Note: the PDK is modified. The flow below ran on IHP SG13G2 with a modified .lib file, in which the cells' delays, pin capacitances and power were randomly rescaled. The results are therefore not those of the original IHP SG13G2. The other PDK files (.lef, .gds, wire RC) are unchanged.

--- src/rtl/espic_pkg.sv ---
// Shared definitions for the espic interrupt controller: opcode constants,
// pulse FSM states, opcode classification and priority arbitration.
package espic_pkg;

  localparam logic [9:0]  OP_SET_PRIO = 10'h2F1;
  localparam logic [11:0] OP_RAISE    = 12'h3F1;
  localparam logic [9:0]  OP_SET_MASK = 10'h2F2;

  localparam int MAX_NODES  = 15;
  localparam int PRIO_MAX_W = 8;

  typedef enum logic {PG_IDLE, PG_ACTIVE} pg_state_e;

  typedef enum logic [1:0] {OPK_NONE, OPK_SET_PRIO, OPK_RAISE, OPK_SET_MASK} op_kind_e;

  typedef struct packed {
    logic       vld;
    logic [3:0] idx;
  } arb_t;

  // Classifies an opcode from its upper field op[15:4].
  function automatic op_kind_e op_decode(input logic [11:0] op_hi);
    op_kind_e kind;
    kind = OPK_NONE;
    if (op_hi == OP_RAISE)
      kind = OPK_RAISE;
    else if (op_hi[9:0] == OP_SET_PRIO)
      kind = OPK_SET_PRIO;
    else if (op_hi[9:0] == OP_SET_MASK)
      kind = OPK_SET_MASK;
    return kind;
  endfunction

  // Highest priority among enabled nodes; strict compare keeps the lowest index on ties.
  function automatic arb_t arb_pick(input logic [MAX_NODES*PRIO_MAX_W-1:0] prio,
                                    input logic [MAX_NODES-1:0]            en);
    arb_t                  r;
    logic [PRIO_MAX_W-1:0] best;
    r    = '0;
    best = '0;
    for (int k = 0; k < MAX_NODES; k++) begin
      if (en[k] && (!r.vld || prio[k*PRIO_MAX_W +: PRIO_MAX_W] > best)) begin
        r.vld = 1'b1;
        r.idx = 4'(k);
        best  = prio[k*PRIO_MAX_W +: PRIO_MAX_W];
      end
    end
    return r;
  endfunction

endpackage

--- src/rtl/espic_pulse_gen.sv ---
// Fixed-length pulse generator with a single-entry pending flag; a pending
// request re-fires after exactly one low cycle.
module espic_pulse_gen
  import espic_pkg::*;
#(
  parameter int PULSE_LEN = 1001
) (
  input  logic CLK,
  input  logic RST,
  input  logic req,
  output logic out,
  output logic busy
);

  localparam int              CNT_W = $clog2(PULSE_LEN + 1);
  localparam logic [CNT_W-1:0] LAST  = CNT_W'(PULSE_LEN);
  localparam logic [CNT_W-1:0] ONE   = CNT_W'(1);

  pg_state_e        state_q, state_d;
  logic [CNT_W-1:0] cnt_q, cnt_d;
  logic             pend_q, pend_d;

  always_ff @(posedge CLK) begin
    if (RST) begin
      state_q <= PG_IDLE;
      cnt_q   <= '0;
      pend_q  <= 1'b0;
    end else begin
      state_q <= state_d;
      cnt_q   <= cnt_d;
      pend_q  <= pend_d;
    end
  end

  always_comb begin
    state_d = state_q;
    cnt_d   = cnt_q;
    pend_d  = pend_q;
    case (state_q)
      PG_IDLE: begin
        if (req || pend_q) begin
          state_d = PG_ACTIVE;
          cnt_d   = ONE;
          pend_d  = 1'b0;
        end
      end
      PG_ACTIVE: begin
        // Only one request can wait; further ones merge into it.
        if (req) pend_d = 1'b1;
        if (cnt_q == LAST) begin
          state_d = PG_IDLE;
          cnt_d   = '0;
        end else begin
          cnt_d = cnt_q + ONE;
        end
      end
      default: begin
        state_d = PG_IDLE;
        cnt_d   = '0;
      end
    endcase
  end

  assign out  = (state_q == PG_ACTIVE);
  assign busy = out | pend_q;

endmodule

--- src/rtl/espic_multi.sv ---
// Multi-node interrupt controller: broadcast tick, priority-arbitrated external
// event grant and node-to-node command IRQs. Optional node masking: ESPIC_MASK_EN.
module espic_multi
  import espic_pkg::*;
#(
  parameter int N_NODES     = 2,
  parameter int OP_W        = 16,
  parameter int PRIO_W      = 4,
  parameter int TICK_PERIOD = 1000000000,
  parameter int TICK_LEN    = 100,
  parameter int PULSE_LEN   = 1001,
  parameter int PRIO_RST    = 0
) (
  input  logic                    CLK,
  input  logic                    RST,
  input  logic                    ext_signal,
  input  logic [N_NODES*OP_W-1:0] in_op,
  output logic                    out_tick_irq,
  output logic [N_NODES-1:0]      out_mutex_irq,
  output logic [N_NODES-1:0]      out_cmd_irq,
  output logic                    out_busy
);

  localparam int CNT_MAX = (TICK_PERIOD > PULSE_LEN) ? TICK_PERIOD : PULSE_LEN;
  localparam int CNT_W   = $clog2(CNT_MAX + 1);
  localparam logic [CNT_W-1:0] TICK_LAST = CNT_W'(TICK_PERIOD - 1);
  localparam logic [CNT_W-1:0] TICK_ON   = CNT_W'(TICK_PERIOD - TICK_LEN);
  localparam logic [CNT_W-1:0] CNT_ONE   = CNT_W'(1);

  logic [CNT_W-1:0]              tick_cnt_q, tick_cnt_d;
  logic [N_NODES-1:0][PRIO_W-1:0] prio_q, prio_d;
  logic [N_NODES-1:0]            raise_vec;
  logic [N_NODES-1:0]            en;
  logic [OP_W-1:0]               op_k;
  logic                          sync1_q, sync2_q, sync3_q;
  logic                          mutex_req, mutex_active;
  logic [MAX_NODES*PRIO_MAX_W-1:0] prio_flat;
  logic [MAX_NODES-1:0]          en_flat;
  arb_t                          arb;
  logic [N_NODES-1:0]            arb_oh;
  logic [N_NODES-1:0]            grant_q;
  logic [N_NODES-1:0]            cmd_busy_unused;

  // Tick: free-running counter, pulse occupies the last TICK_LEN counts.
  always_comb tick_cnt_d = (tick_cnt_q == TICK_LAST) ? '0 : tick_cnt_q + CNT_ONE;

  always_ff @(posedge CLK) begin
    if (RST) tick_cnt_q <= '0;
    else     tick_cnt_q <= tick_cnt_d;
  end

  assign out_tick_irq = (tick_cnt_q >= TICK_ON);

`ifdef ESPIC_MASK_EN
  logic [N_NODES-1:0] en_q, en_d;

  always_ff @(posedge CLK) begin
    if (RST) en_q <= '1;
    else     en_q <= en_d;
  end

  assign en = en_q;
`else
  assign en = '1;
`endif

  // Opcode decode; raises are combinational so the pulse state register is their only delay.
  always_comb begin
    prio_d    = prio_q;
    raise_vec = '0;
    op_k      = '0;
`ifdef ESPIC_MASK_EN
    en_d      = en_q;
`endif
    for (int k = 0; k < N_NODES; k++) begin
      op_k = in_op[k*OP_W +: OP_W];
      case (op_decode(op_k[15:4]))
        OPK_SET_PRIO: prio_d[k] = op_k[PRIO_W-1:0];
        OPK_RAISE: begin
          for (int t = 0; t < N_NODES; t++)
            if (op_k[3:0] == 4'(t + 1)) raise_vec[t] = 1'b1;
        end
        OPK_SET_MASK: begin
`ifdef ESPIC_MASK_EN
          en_d[k] = op_k[0];
`endif
        end
        default: ;
      endcase
    end
  end

  always_ff @(posedge CLK) begin
    if (RST) prio_q <= {N_NODES{PRIO_W'(PRIO_RST)}};
    else     prio_q <= prio_d;
  end

  // External event: two-flop synchroniser, third flop for rising-edge detect.
  always_ff @(posedge CLK) begin
    if (RST) begin
      sync1_q <= 1'b0;
      sync2_q <= 1'b0;
      sync3_q <= 1'b0;
    end else begin
      sync1_q <= ext_signal;
      sync2_q <= sync1_q;
      sync3_q <= sync2_q;
    end
  end

  assign mutex_req = sync2_q & ~sync3_q & (|en);

  always_comb begin
    prio_flat = '0;
    en_flat   = '0;
    for (int k = 0; k < N_NODES; k++) begin
      prio_flat[k*PRIO_MAX_W +: PRIO_MAX_W] = PRIO_MAX_W'(prio_q[k]);
      en_flat[k] = en[k];
    end
  end

  assign arb = arb_pick(prio_flat, en_flat);

  always_comb begin
    arb_oh = '0;
    for (int k = 0; k < N_NODES; k++)
      arb_oh[k] = arb.vld && (arb.idx == 4'(k));
  end

  espic_pulse_gen #(.PULSE_LEN(PULSE_LEN)) u_mutex_pg (
    .CLK  (CLK),
    .RST  (RST),
    .req  (mutex_req),
    .out  (mutex_active),
    .busy (out_busy)
  );

  // Grant tracks arbitration while idle and freezes on the edge the pulse starts,
  // so a pending re-entry is re-arbitrated in its low gap cycle.
  always_ff @(posedge CLK) begin
    if (RST)               grant_q <= '0;
    else if (!mutex_active) grant_q <= arb_oh;
  end

  assign out_mutex_irq = grant_q & {N_NODES{mutex_active}};

  for (genvar g = 0; g < N_NODES; g++) begin : g_cmd
    espic_pulse_gen #(.PULSE_LEN(PULSE_LEN)) u_cmd_pg (
      .CLK  (CLK),
      .RST  (RST),
      .req  (raise_vec[g] & en[g]),
      .out  (out_cmd_irq[g]),
      .busy (cmd_busy_unused[g])
    );
  end

endmodule

--- config.mk ---
export PLATFORM = ihp-sg13g2
export DESIGN_NAME = espic_multi
export DESIGN_NICKNAME = d
export VERILOG_FILES = /design/src/rtl/espic_pkg.sv /design/src/rtl/espic_pulse_gen.sv /design/src/rtl/espic_multi.sv
export SDC_FILE = /design/constraint.sdc
export NUM_CORES = 1
export LEC_CHECK = 0
export ABC_CLOCK_PERIOD_IN_PS = 6400
export BUFFER_PORTS_ARGS = -buffer_cell sg13g2_buf_1
export CAP_MARGIN = 25
export CORE_ASPECT_RATIO = 1.75
export CORE_UTILIZATION = 60
export DETAILED_ROUTE_END_ITERATION = 16
export LIB_FILES = /design/modified/sg13g2_stdcell_typ_1p20V_25C.lib
export PLACE_DENSITY = 0.93
export SYNTH_ARGS = -nofsm -noshare
export SYNTH_HDL_FRONTEND = slang
export SYNTH_SLANG_ARGS = --single-unit
--- constraint.sdc ---
create_clock -name CLK -period 6.4 [get_ports CLK]
set_clock_uncertainty 0.05 [all_clocks]
set_input_delay 0.32 -clock CLK [delete_from_list [all_inputs] [get_ports CLK]]
set_output_delay 0.32 -clock CLK [all_outputs]
set_load 0.02 [all_outputs]
--- ihp-sg13g2_excerpts/config.mk ---
# From ihp-sg13g2/config.mk (excerpt)
# The design's config.mk overrides what is set with ?=.
export DONT_USE_CELLS += \
sg13g2_lgcp_1 \
sg13g2_sighold \
sg13g2_slgcp_1 \
sg13g2_dfrbp_2
export IO_PLACER_V ?= Metal2
export IO_PLACER_H ?= Metal3
export MIN_ROUTING_LAYER    ?= Metal2
export MAX_ROUTING_LAYER    ?= Metal5
--- ihp-sg13g2_excerpts/tech.lef ---
# From ihp-sg13g2/lef/sg13g2_tech.lef (excerpt)
LAYER Metal2
  TYPE ROUTING ;
  DIRECTION VERTICAL ;
  PITCH 0.48 ;
  WIDTH 0.20 ;
END Metal2
LAYER Metal3
  TYPE ROUTING ;
  DIRECTION HORIZONTAL ;
  PITCH 0.42 ;
  WIDTH 0.20 ;
END Metal3
LAYER Metal4
  TYPE ROUTING ;
  DIRECTION VERTICAL ;
  PITCH 0.48 ;
  WIDTH 0.20 ;
END Metal4
LAYER Metal5
  TYPE ROUTING ;
  DIRECTION HORIZONTAL ;
  PITCH 0.42 ;
  WIDTH 0.20 ;
END Metal5
# From ihp-sg13g2/lef/sg13g2_stdcell.lef (excerpt)
SITE CoreSite
  CLASS CORE ;
  SIZE 0.48 BY 3.78 ;
END CoreSite
--- ihp-sg13g2_excerpts/setRC.tcl ---
# From ihp-sg13g2/setRC.tcl (excerpt)
# kohm/um and pF/um, for estimates until the routed wires are extracted.
set_layer_rc -layer Metal2 -resistance 2.53519E-03 -capacitance 1.69121E-04
set_layer_rc -layer Metal3 -resistance 1.54329E-03 -capacitance 1.82832E-04
set_layer_rc -layer Metal4 -resistance 6.31424E-04 -capacitance 1.66454E-04
set_layer_rc -layer Metal5 -resistance 6.84051E-04 -capacitance 8.57431E-05
set_wire_rc -signal -resistance 2.07259E-03 -capacitance 1.73072E-04
set_wire_rc -clock -resistance 2.48603E-03 -capacitance 1.44812E-04
--- ihp-sg13g2_excerpts/modified/cells.lib ---
/* modified .lib: these are not the original PDK's values */
/* Excerpt of the modified library that the flow read. It holds, for a selection of cell families,
   the type with the most instances after synthesis. Some cells of the worst setup path after layout
   are included. Some of that path's arcs have their delay table, with only the index points near
   the path's slews and loads. The other tables are samples, cut to their first index points.
   Everything else is left out. */
/* /design/modified/sg13g2_stdcell_typ_1p20V_25C.lib (modified) */
library (sg13g2_stdcell_typ_1p20V_25C) {
  delay_model : table_lookup;
  capacitive_load_unit (1,pf);
  leakage_power_unit : "1pW";
  time_unit : "1ns";
  voltage_unit : "1V";
  nom_voltage : 1.2;
  power_lut_template (POWER_7x7ds1) {
    variable_1 : input_transition_time;
    variable_2 : total_output_net_capacitance;
  }
  lu_table_template (TIMING_DELAY_7x7ds1) {
    variable_1 : input_net_transition;
    variable_2 : total_output_net_capacitance;
  }
  power_lut_template (passive_POWER_7x1ds1) {
    variable_1 : input_transition_time;
  }
  cell (sg13g2_a21oi_1) {
    area : 9.072;
    cell_leakage_power : 177.439;
    pin (Y) {
      direction : "output";
      function : "!((A1*A2)+B1)";
      timing () {
        related_pin : "A1";
        timing_sense : negative_unate;
        timing_type : combinational;
        cell_fall (TIMING_DELAY_7x7ds1) {
          index_1 ("0.174, 0.3294");
          index_2 ("0.001, 0.0234");
          values ( \
            "0.145935, 0.358236", \
            "0.18837, 0.456543" \
          );
        }
      }
      internal_power () {
        related_pin : "B1";
        rise_power (POWER_7x7ds1) {
          index_1 ("0.0186, 0.0966, 0.174");
          index_2 ("0.001, 0.0234");
          values ( \
            "0.00187406, 0.00224798", \
            "0.00182439, 0.00204001", \
            "0.00195308, 0.00197604" \
          );
        }
      }
    }
    pin (A1) {
      direction : "input";
      capacitance : 0.00373726;
    }
    pin (A2) {
      direction : "input";
      capacitance : 0.00378137;
    }
    pin (B1) {
      direction : "input";
      capacitance : 0.00356908;
    }
  }
  cell (sg13g2_and2_1) {
    area : 9.072;
    cell_leakage_power : 295.862;
    pin (X) {
      direction : "output";
      function : "(A*B)";
      timing () {
        related_pin : "A";
        timing_sense : positive_unate;
        timing_type : combinational;
        cell_rise (TIMING_DELAY_7x7ds1) {
          index_1 ("0.0186, 0.0966, 0.174");
          index_2 ("0.001, 0.0234, 0.039");
          values ( \
            "0.0696124, 0.141836, 0.187724", \
            "0.103412, 0.176657, 0.222466", \
            "0.125592, 0.199705, 0.24575" \
          );
        }
      }
    }
    pin (A) {
      direction : "input";
      capacitance : 0.00355958;
    }
    pin (B) {
      direction : "input";
      capacitance : 0.00355057;
    }
  }
  cell (sg13g2_buf_1) {
    area : 7.2576;
    cell_leakage_power : 154.444;
    pin (X) {
      direction : "output";
      function : "A";
      timing () {
        related_pin : "A";
        timing_sense : positive_unate;
        timing_type : combinational;
        cell_fall (TIMING_DELAY_7x7ds1) {
          index_1 ("0.3294, 0.6408, 1.263");
          index_2 ("0.0234, 0.039");
          values ( \
            "0.252966, 0.298418", \
            "0.308454, 0.353951", \
            "0.380779, 0.42793" \
          );
        }
      }
    }
    pin (A) {
      direction : "input";
      capacitance : 0.00262553;
    }
  }
  cell (sg13g2_dfrbpq_1) {
    area : 48.9888;
    cell_leakage_power : 658.566;
    pin (Q) {
      direction : "output";
      function : "IQ";
      timing () {
        related_pin : "CLK";
        timing_sense : non_unate;
        timing_type : rising_edge;
        cell_rise (TIMING_DELAY_7x7ds1) {
          index_1 ("0.0186, 0.0966");
          index_2 ("0.001, 0.0234, 0.039, 0.0648");
          values ( \
            "0.279798, 0.396585, 0.474121, 0.602768", \
            "0.347051, 0.464867, 0.54261, 0.670616" \
          );
        }
      }
    }
    pin (CLK) {
      direction : "input";
      capacitance : 0.00276968;
      internal_power () {
        rise_power (passive_POWER_7x1ds1) {
          index_1 ("0.0186, 0.0966, 0.174");
          values ( \
            "0.0162388, 0.0156709, 0.0157097" \
          );
        }
      }
    }
    pin (D) {
      direction : "input";
      capacitance : 0.00141962;
    }
    pin (RESET_B) {
      direction : "input";
      capacitance : 0.00508666;
    }
    ff (IQ,IQN) {
      clear : "RESET_B'";
      clocked_on : "CLK";
      next_state : "D";
    }
  }
  cell (sg13g2_inv_1) {
    area : 5.4432;
    cell_leakage_power : 131.677;
    pin (Y) {
      direction : "output";
      function : "!(A)";
      timing () {
        related_pin : "A";
        timing_sense : negative_unate;
        timing_type : combinational;
        cell_rise (TIMING_DELAY_7x7ds1) {
          index_1 ("0.0186, 0.0966");
          index_2 ("0.001, 0.0234");
          values ( \
            "0.0287906, 0.118856", \
            "0.0557668, 0.178331" \
          );
        }
      }
    }
    pin (A) {
      direction : "input";
      capacitance : 0.00407178;
    }
  }
  cell (sg13g2_mux2_1) {
    area : 18.144;
    cell_leakage_power : 357.192;
    pin (X) {
      direction : "output";
      function : "(!S*A0)+(S*A1)";
      timing () {
        related_pin : "A0";
        timing_sense : positive_unate;
        timing_type : combinational;
        cell_rise (TIMING_DELAY_7x7ds1) {
          index_1 ("0.0186, 0.0966, 0.174");
          index_2 ("0.001, 0.0234");
          values ( \
            "0.112756, 0.213546", \
            "0.163441, 0.264706", \
            "0.197932, 0.300472" \
          );
        }
      }
    }
    pin (A0) {
      direction : "input";
      capacitance : 0.00264152;
    }
    pin (A1) {
      direction : "input";
      capacitance : 0.00274038;
    }
    pin (S) {
      direction : "input";
      capacitance : 0.00479779;
    }
  }
  cell (sg13g2_nand2_1) {
    area : 7.2576;
    cell_leakage_power : 135.68;
    pin (Y) {
      direction : "output";
      function : "!(A*B)";
    }
    pin (A) {
      direction : "input";
      capacitance : 0.00320338;
    }
    pin (B) {
      direction : "input";
      capacitance : 0.00330571;
    }
  }
  cell (sg13g2_nand4_1) {
    area : 10.8864;
    pin (Y) {
      direction : "output";
      function : "!(A*B*C*D)";
      timing () {
        related_pin : "B";
        timing_sense : negative_unate;
        timing_type : combinational;
        cell_fall (TIMING_DELAY_7x7ds1) {
          index_1 ("0.174, 0.3294");
          index_2 ("0.0234, 0.039, 0.0648");
          values ( \
            "0.36145, 0.505102, 0.740547", \
            "0.42552, 0.575169, 0.813337" \
          );
        }
      }
      timing () {
        related_pin : "D";
        timing_sense : negative_unate;
        timing_type : combinational;
        cell_fall (TIMING_DELAY_7x7ds1) {
          index_1 ("0.174, 0.3294, 0.6408");
          index_2 ("0.0234, 0.039, 0.0648");
          values ( \
            "0.363586, 0.506785, 0.742116", \
            "0.410657, 0.557458, 0.794521", \
            "0.489957, 0.646817, 0.894047" \
          );
        }
      }
    }
    pin (A) {
      direction : "input";
      capacitance : 0.00318684;
    }
    pin (B) {
      direction : "input";
      capacitance : 0.00334148;
    }
    pin (C) {
      direction : "input";
      capacitance : 0.00336227;
    }
    pin (D) {
      direction : "input";
      capacitance : 0.00332927;
    }
  }
  cell (sg13g2_nor2_1) {
    area : 7.2576;
    cell_leakage_power : 106.142;
    pin (Y) {
      direction : "output";
      function : "!(A+B)";
      internal_power () {
        related_pin : "B";
        rise_power (POWER_7x7ds1) {
          index_1 ("0.0186, 0.0966, 0.174");
          index_2 ("0.001, 0.0234, 0.039");
          values ( \
            "0.00246908, 0.0029309, 0.00293367", \
            "0.00237688, 0.00265092, 0.00269018", \
            "0.0025472, 0.00262647, 0.00264752" \
          );
        }
      }
    }
    pin (A) {
      direction : "input";
      capacitance : 0.00383126;
    }
    pin (B) {
      direction : "input";
      capacitance : 0.00367802;
    }
  }
  cell (sg13g2_nor3_2) {
    area : 16.3296;
    pin (Y) {
      direction : "output";
      function : "!(A+B+C)";
      timing () {
        related_pin : "B";
        timing_sense : negative_unate;
        timing_type : combinational;
        cell_rise (TIMING_DELAY_7x7ds1) {
          index_1 ("0.3294, 0.6408");
          index_2 ("0.001, 0.0468");
          values ( \
            "0.198562, 0.610722", \
            "0.235475, 0.748294" \
          );
        }
      }
    }
    pin (A) {
      direction : "input";
      capacitance : 0.00725721;
    }
    pin (B) {
      direction : "input";
      capacitance : 0.00724727;
    }
    pin (C) {
      direction : "input";
      capacitance : 0.00702053;
    }
  }
  cell (sg13g2_o21ai_1) {
    area : 9.072;
    cell_leakage_power : 165.898;
    pin (Y) {
      direction : "output";
      function : "!((A1+A2)*B1)";
      timing () {
        related_pin : "A2";
        timing_sense : negative_unate;
        timing_type : combinational;
        cell_rise (TIMING_DELAY_7x7ds1) {
          index_1 ("0.0966, 0.174");
          index_2 ("0.001, 0.0234");
          values ( \
            "0.165247, 0.473745", \
            "0.204059, 0.539175" \
          );
        }
      }
    }
    pin (A1) {
      direction : "input";
      capacitance : 0.00407958;
    }
    pin (A2) {
      direction : "input";
      capacitance : 0.00404213;
    }
    pin (B1) {
      direction : "input";
      capacitance : 0.00388365;
    }
  }
  cell (sg13g2_or3_1) {
    area : 12.7008;
    cell_leakage_power : 181.665;
    pin (X) {
      direction : "output";
      function : "(A+B+C)";
      timing () {
        related_pin : "A";
        timing_sense : positive_unate;
        timing_type : combinational;
        cell_rise (TIMING_DELAY_7x7ds1) {
          index_1 ("0.0186, 0.0966");
          index_2 ("0.001, 0.0234, 0.039");
          values ( \
            "0.108455, 0.222091, 0.295524", \
            "0.177143, 0.291441, 0.364807" \
          );
        }
      }
    }
    pin (A) {
      direction : "input";
      capacitance : 0.00339844;
    }
    pin (B) {
      direction : "input";
      capacitance : 0.0033112;
    }
    pin (C) {
      direction : "input";
      capacitance : 0.00314803;
    }
  }
  cell (sg13g2_tiehi) {
    area : 7.2576;
    cell_leakage_power : 123.681;
    pin (L_HI) {
      direction : "output";
      function : "1";
    }
  }
  cell (sg13g2_xor2_1) {
    area : 14.5152;
    cell_leakage_power : 316.037;
    pin (X) {
      direction : "output";
      function : "(A^B)";
      timing () {
        related_pin : "A";
        timing_sense : non_unate;
        timing_type : combinational;
        cell_rise (TIMING_DELAY_7x7ds1) {
          index_1 ("0.0186, 0.0966, 0.174");
          index_2 ("0.001, 0.0234, 0.039");
          values ( \
            "0.102771, 0.333667, 0.491808", \
            "0.152844, 0.391592, 0.550247", \
            "0.183487, 0.440353, 0.600336" \
          );
        }
      }
    }
    pin (A) {
      direction : "input";
      capacitance : 0.00654961;
    }
    pin (B) {
      direction : "input";
      capacitance : 0.0058546;
    }
  }
}
Results with the modified .lib:
# Cells and area after synthesis, for the excerpt's cell types
# synth_cell_usage
cell,n,total_area_um2
dfrbpq_1,79,3870.1
nor2_1,43,312.1
a21oi_1,38,344.7
inv_1,36,196.0
nand2_1,33,239.5
o21ai_1,26,235.9
buf_1,25,181.4
nand4_1,22,239.5
xor2_1,20,290.3
and2_1,17,154.2
or3_1,10,127.0
mux2_1,8,145.2
nor3_2,1,16.3
tiehi,1,7.3
other types (17),126,1407.9
all cells,485,7767.4

# Cell delays on the worst setup path of the routed design
# Loads are pin plus wire capacitance. Wire resistance can move a delay away from a plain table lookup.
# layout_launch
path_type,register -> register
launch_clk_at_ns,0.4178
# layout_arcs
cell,pins,edges,wire_delay_in_ns,input_slew_ns,output_load_pF,cell_delay_ns
dfrbpq_1,CLK->Q,rise->rise,0.0000,0.0394,0.0261,0.4280
nand4_1,D->Y,rise->fall,0.0002,0.1999,0.0264,0.3990
nor3_2,B->Y,fall->rise,0.0003,0.3693,0.0112,0.2981
nand4_1,B->Y,rise->fall,0.0002,0.2300,0.0314,0.4592
buf_1,A->X,fall->fall,0.0003,0.4539,0.0386,0.3193
o21ai_1,A2->Y,fall->rise,0.0004,0.1662,0.0068,0.2860
a21oi_1,A1->Y,rise->fall,0.0001,0.2237,0.0037,0.1868
# layout_capture
arrival_ns,2.7959
required_time_ns,6.5089
path_slack_ns,3.7130

Results with the modified .lib:
==> results.md <==
Yosys:
- A synthesized cell averages 16.02 um^2.
- The main flop type after synthesis is sg13g2_dfrbpq_1.
- The count of warnings emitted by yosys is 1.
- Ranked by total cell area, the synthesized netlist is headed by sg13g2_dfrbpq_1 50%, sg13g2_a21oi_1 4.4%, sg13g2_nor2_1 4.0%, sg13g2_xor2_1 3.7%, sg13g2_nand2_1 3.1%.
- Ranked by instance count, the synthesized netlist is headed by 79 x sg13g2_dfrbpq_1, 43 x sg13g2_nor2_1, 38 x sg13g2_a21oi_1, 36 x sg13g2_inv_1, 33 x sg13g2_nand2_1.
- The most used standard cell by instance count after synthesis is sg13g2_dfrbpq_1.
- The post-synthesis cell type count is 31.
- The cell type with the highest aggregate area in the netlist is sg13g2_dfrbpq_1.
- The mapped netlist covers around 8000 um^2.
- The synthesized design contains 79 register bits.
- The share of the Yosys chip area taken by registers is 0.4983.
- The fraction of post-synthesis cell area in the top cell type by area is 0.4983.
- The synthesized instance count is approximately 490.

Status:
- The run finished, with violations left.
- The final reports fail on max-fanout violations.

Power:
- The worst-case vdd ir drop is roughly 1 mV.
- For this design the ratio of total power to cell area is ~160 nW/um^2.
- The cell leakage power is about 480 nW.

Route:
- Summed over all nets, wire length on Metal3 after detailed routing comes to between 4000 and 5000 um.
- For this block, the initial DRC count from the detailed router was 352.
- In the detailed route, the total length drawn on Metal4 is around 950 um.
- The final layout contains routed wiring with a total length of 13440 um.
- The count of nets left with antenna violations once routing finished came out at 0.
- The via count is 3787.
- For this run, design rule violations remaining after detail routing come to 0.
- In the final routing, the length of wire on Metal2 measures between 8000 and 9000 um.
- The first TritonRoute pass finished after 4 iterations.
- After detailed routing, the number of vias per cell comes to ~6.2.
- The wire length per cell is roughly 22 um.

Setup path:
- The cell with the largest stage delay on the worst path is sg13g2_nand4_1.
- The data required time at the worst endpoint is 6.51 ns.
- The endpoint of the worst register-to-register path is tick_cnt_q[25].
- The critical path data arrival time is roughly 2.8 ns.
- The number of buffers and inverters on the critical path is 1.
- In this design, the largest share of critical-path delay is due to simple AND/OR/NAND/NOR gates.
- The type of destination of the critical path is a flop.
- The critical path goes through nand4_1, nor3_2, nand4_1, buf_1, o21ai_1, a21oi_1.
- The worst register-to-register path has a setup slack of between 3 and 4 ns.
- Counting stages on the worst path, the most repeated cell is sg13g2_nand4_1.
- The type of element launching the critical path is a flop.
- The peak fanout along the critical path is 7.
- In this run the critical register-to-register path is launched from tick_cnt_q[0].
- The number of cells on the worst reg-to-reg path is 6.
- The setup path with the least slack is of type reg2reg.
- On the worst path, the slowest cell contributes a delay of approximately 0.46 ns.

Die:
- The I/O pin count is 41.
- The floorplan step defined a die boundary enclosing ~22000 um^2.
- The total number of placement rows is 39.
- The vertical die dimension is 185.5 um.
- For this configuration, the core starts out at a cell density of 0.6167.
- After floorplanning, the core was sized to cover between 10000 and 15000 um^2.
- The die is roughly 120 um wide.
- Across the placement rows, the number of tap cells is 0.

STA:
- In the finished design, the share of the clock period the worst path needs comes to 0.4198.
- The hold violation total from the final report came to 0.
- The routed design could run at a clock period as short as 2.687 ns.
- The post-route setup TNS is 0 ns.
- The number of max-fanout violations in the final report is 1.
- The fmax is around 370 MHz.
- The slew at the pin with the worst max-slew slack is around 0.59 ns.
- The number of setup violations in the final report is 0.
- Setup repair after global routing left no endpoint under its margin.
- The number of max-slew violations in the final report is 0.
- The relative slew slack is 0.7634.

Layout:
- The repair_antennas step left the layout with diodes totalling 0.
- Fill cells in the final layout number 540.
- Once layout is done, the placed cells without fillers occupy around 9300 um^2.
- The share of layout cells above drive strength 1 is 0.03268.
- The area growth from synthesis to layout is 19.79%.
- The final layout contains about 650 nets.
- The filler-free cell count of the finished design is approximately 600.

Global route:
- Across every metal layer, demand over resource in global routing totals 0.08681.
- The first global-routing pass estimated 21700 um of wire.
- The maximum number of pins on one net before global-route repair is 17.
- The initial antenna violation count is 0.
- The number of global-route vias before repair is about 3600.
- The total global routing overflow is 0.

CTS:
- The library cell used as clock root buffer is sg13g2_buf_8.
- The number of clock buffers inserted by TritonCTS is 17.
- The H-tree was split into 4 levels.
- The number of gates resized after cts is 0.
- The post-CTS repair timing setup buffer count is 0.
- TritonCTS built the clock tree.
- The maximum clock insertion buffer count is 2.
- Hold repair after CTS inserted 0 buffers.
- The number of sinks on the clock net is 79.
- The CTS clock-pin slew for the worst setup and hold paths is 0.04 ns.
- The clock insertion delay at the later pin of the skew report is about 0.43 ns.

Min path:
- The path class of the tightest hold or removal check is in2reg.
- The startpoint identified for the worst hold timing path is ext_signal.
- The worst hold path stage count is 2.
- The endpoint of the worst hold-timing path is sync1_q.

Placed design:
- The wire-length estimate of the detail-placed layout is ~10000 um.
- The routability-driven placement congestion ratio is roughly 0.55.
- The instance count after placement with tap cells included is ~590.
- The placed instances occupy a cell area of 8546 um^2.
- The number of port buffers is 40.

Run:
- Across the run, the number of max-cap violations was 0.
worst max-delay path by stage:
stage | start | endpoint | slack [ns] | cells after the start
floorplan | tick_cnt_q[0] | tick_cnt_q[24] | 4.24 | 7
global placement | tick_cnt_q[0] | tick_cnt_q[27] | 3.93 | 6
detailed placement | tick_cnt_q[0] | tick_cnt_q[25] | 3.79 | 6
CTS | tick_cnt_q[19] | out_tick_irq | 3.77 | 5
global route | tick_cnt_q[0] | tick_cnt_q[13] | 3.56 | 7
finish | tick_cnt_q[0] | tick_cnt_q[25] | 3.71 | 6
worst register-to-register path: stages, from the launching register on:
cell	delay, ns
sg13g2_dfrbpq_1	0.43
sg13g2_nand4_1	0.40
sg13g2_nor3_2	0.30
sg13g2_nand4_1	0.46
sg13g2_buf_1	0.32
sg13g2_o21ai_1	0.29
sg13g2_a21oi_1	0.19
state kept, by name, summed over array words and instances (netlist names):
name / cells
g_cmd.u_cmd_pg.cnt_q: 20
u_mutex_pg.cnt_q: 10
sync2_q: 1
u_mutex_pg.out: 1
g_cmd.u_cmd_pg.out: 2
prio_flat: 8
g_cmd.u_cmd_pg.pend_q: 2
sync3_q: 1
grant_q: 2
tick_cnt_q: 30
sync1_q: 1
u_mutex_pg.pend_q: 1
cell type report:
class	count	area (um^2)	area share
inverters	36	196.0	0.02106
repair buffers	60	435.5	0.04680
flip-flops and latches	79	3870	0.4160
multi-input cells	340	3471	0.3731
clock buffers	18	758.4	0.08151
tie cells	79	573.4	0.06162
routing by layer:
metal | part of all wire | vias up | global-route usage
Metal5 | 0 | - | 0
Metal4 | 0.071 | 0 | 0.005790
Metal3 | 0.33 | 171 | 0.09913
Metal2 | 0.60 | 1694 | 0.2603
Metal1 | - | 1922 | -
where the power goes:
| group | switching (mW) | total (mW) | internal (mW) |
|---|---|---|---|
| clock | 0.162 | 0.508 | 0.345 |
| sequential | 0.00266 | 0.989 | 0.986 |
| combinational | 0.0196 | 0.0285 | 0.00885 |
per-stage QoR:
stage / utilization / power, mW / setup WS (ns) / hold WS [ns]
4_1_cts: 0.7387 / 1.531 / 3.767 / 0.08170
5_1_grt: 0.7387 / 1.554 / 3.565 / 0.08448
3_3_place_gp: 0.6785 / 1.027 / 3.933 / 0.4143
3_5_place_dp: 0.6785 / 1.028 / 3.790 / 0.4152
2_1_floorplan: - / 1.018 / 4.236 / 0.4033
6_report: 0.7387 / 1.525 / 3.713 / 0.1006
kinds of logic after synthesis:
logic type / after synthesis / synth area share
xor gates and xnor gates: 29 / 0.05419
buffers and inverters: 65 / 0.05396
and+or+nand+nor: 224 / 0.2726
AOI/OAI and AO/OA: 79 / 0.1014
other: 1 / 0.0009344
DFF: 79 / 0.4983
muxes: 8 / 0.01869
placed cells by master, fill, tap and decap left out, types with 3 or more instances in the layout:
cell type	synthesis	routed
sg13g2_o21ai_1	26	26
sg13g2_nor4_1	7	7
sg13g2_a221oi_1	11	11
sg13g2_or4_1	4	4
sg13g2_buf_16	0	16
sg13g2_a21oi_1	38	38
sg13g2_nor2_1	43	43
sg13g2_nor2b_1	10	10
sg13g2_and4_1	11	11
sg13g2_or3_1	10	10
sg13g2_nor3_1	17	17
sg13g2_xnor2_1	9	9
sg13g2_mux2_1	8	8
sg13g2_nand2_1	33	33
sg13g2_and3_1	7	7
sg13g2_nand4_1	22	22
sg13g2_nand2b_1	14	14
sg13g2_or2_1	3	3
sg13g2_dfrbpq_1	79	79
sg13g2_xor2_1	20	20
sg13g2_nand3_1	22	22
sg13g2_buf_1	25	60
sg13g2_and2_1	17	17
sg13g2_inv_1	36	36
sg13g2_tiehi	1	79
No activity file was read; power rests on OpenSTA's default activity.
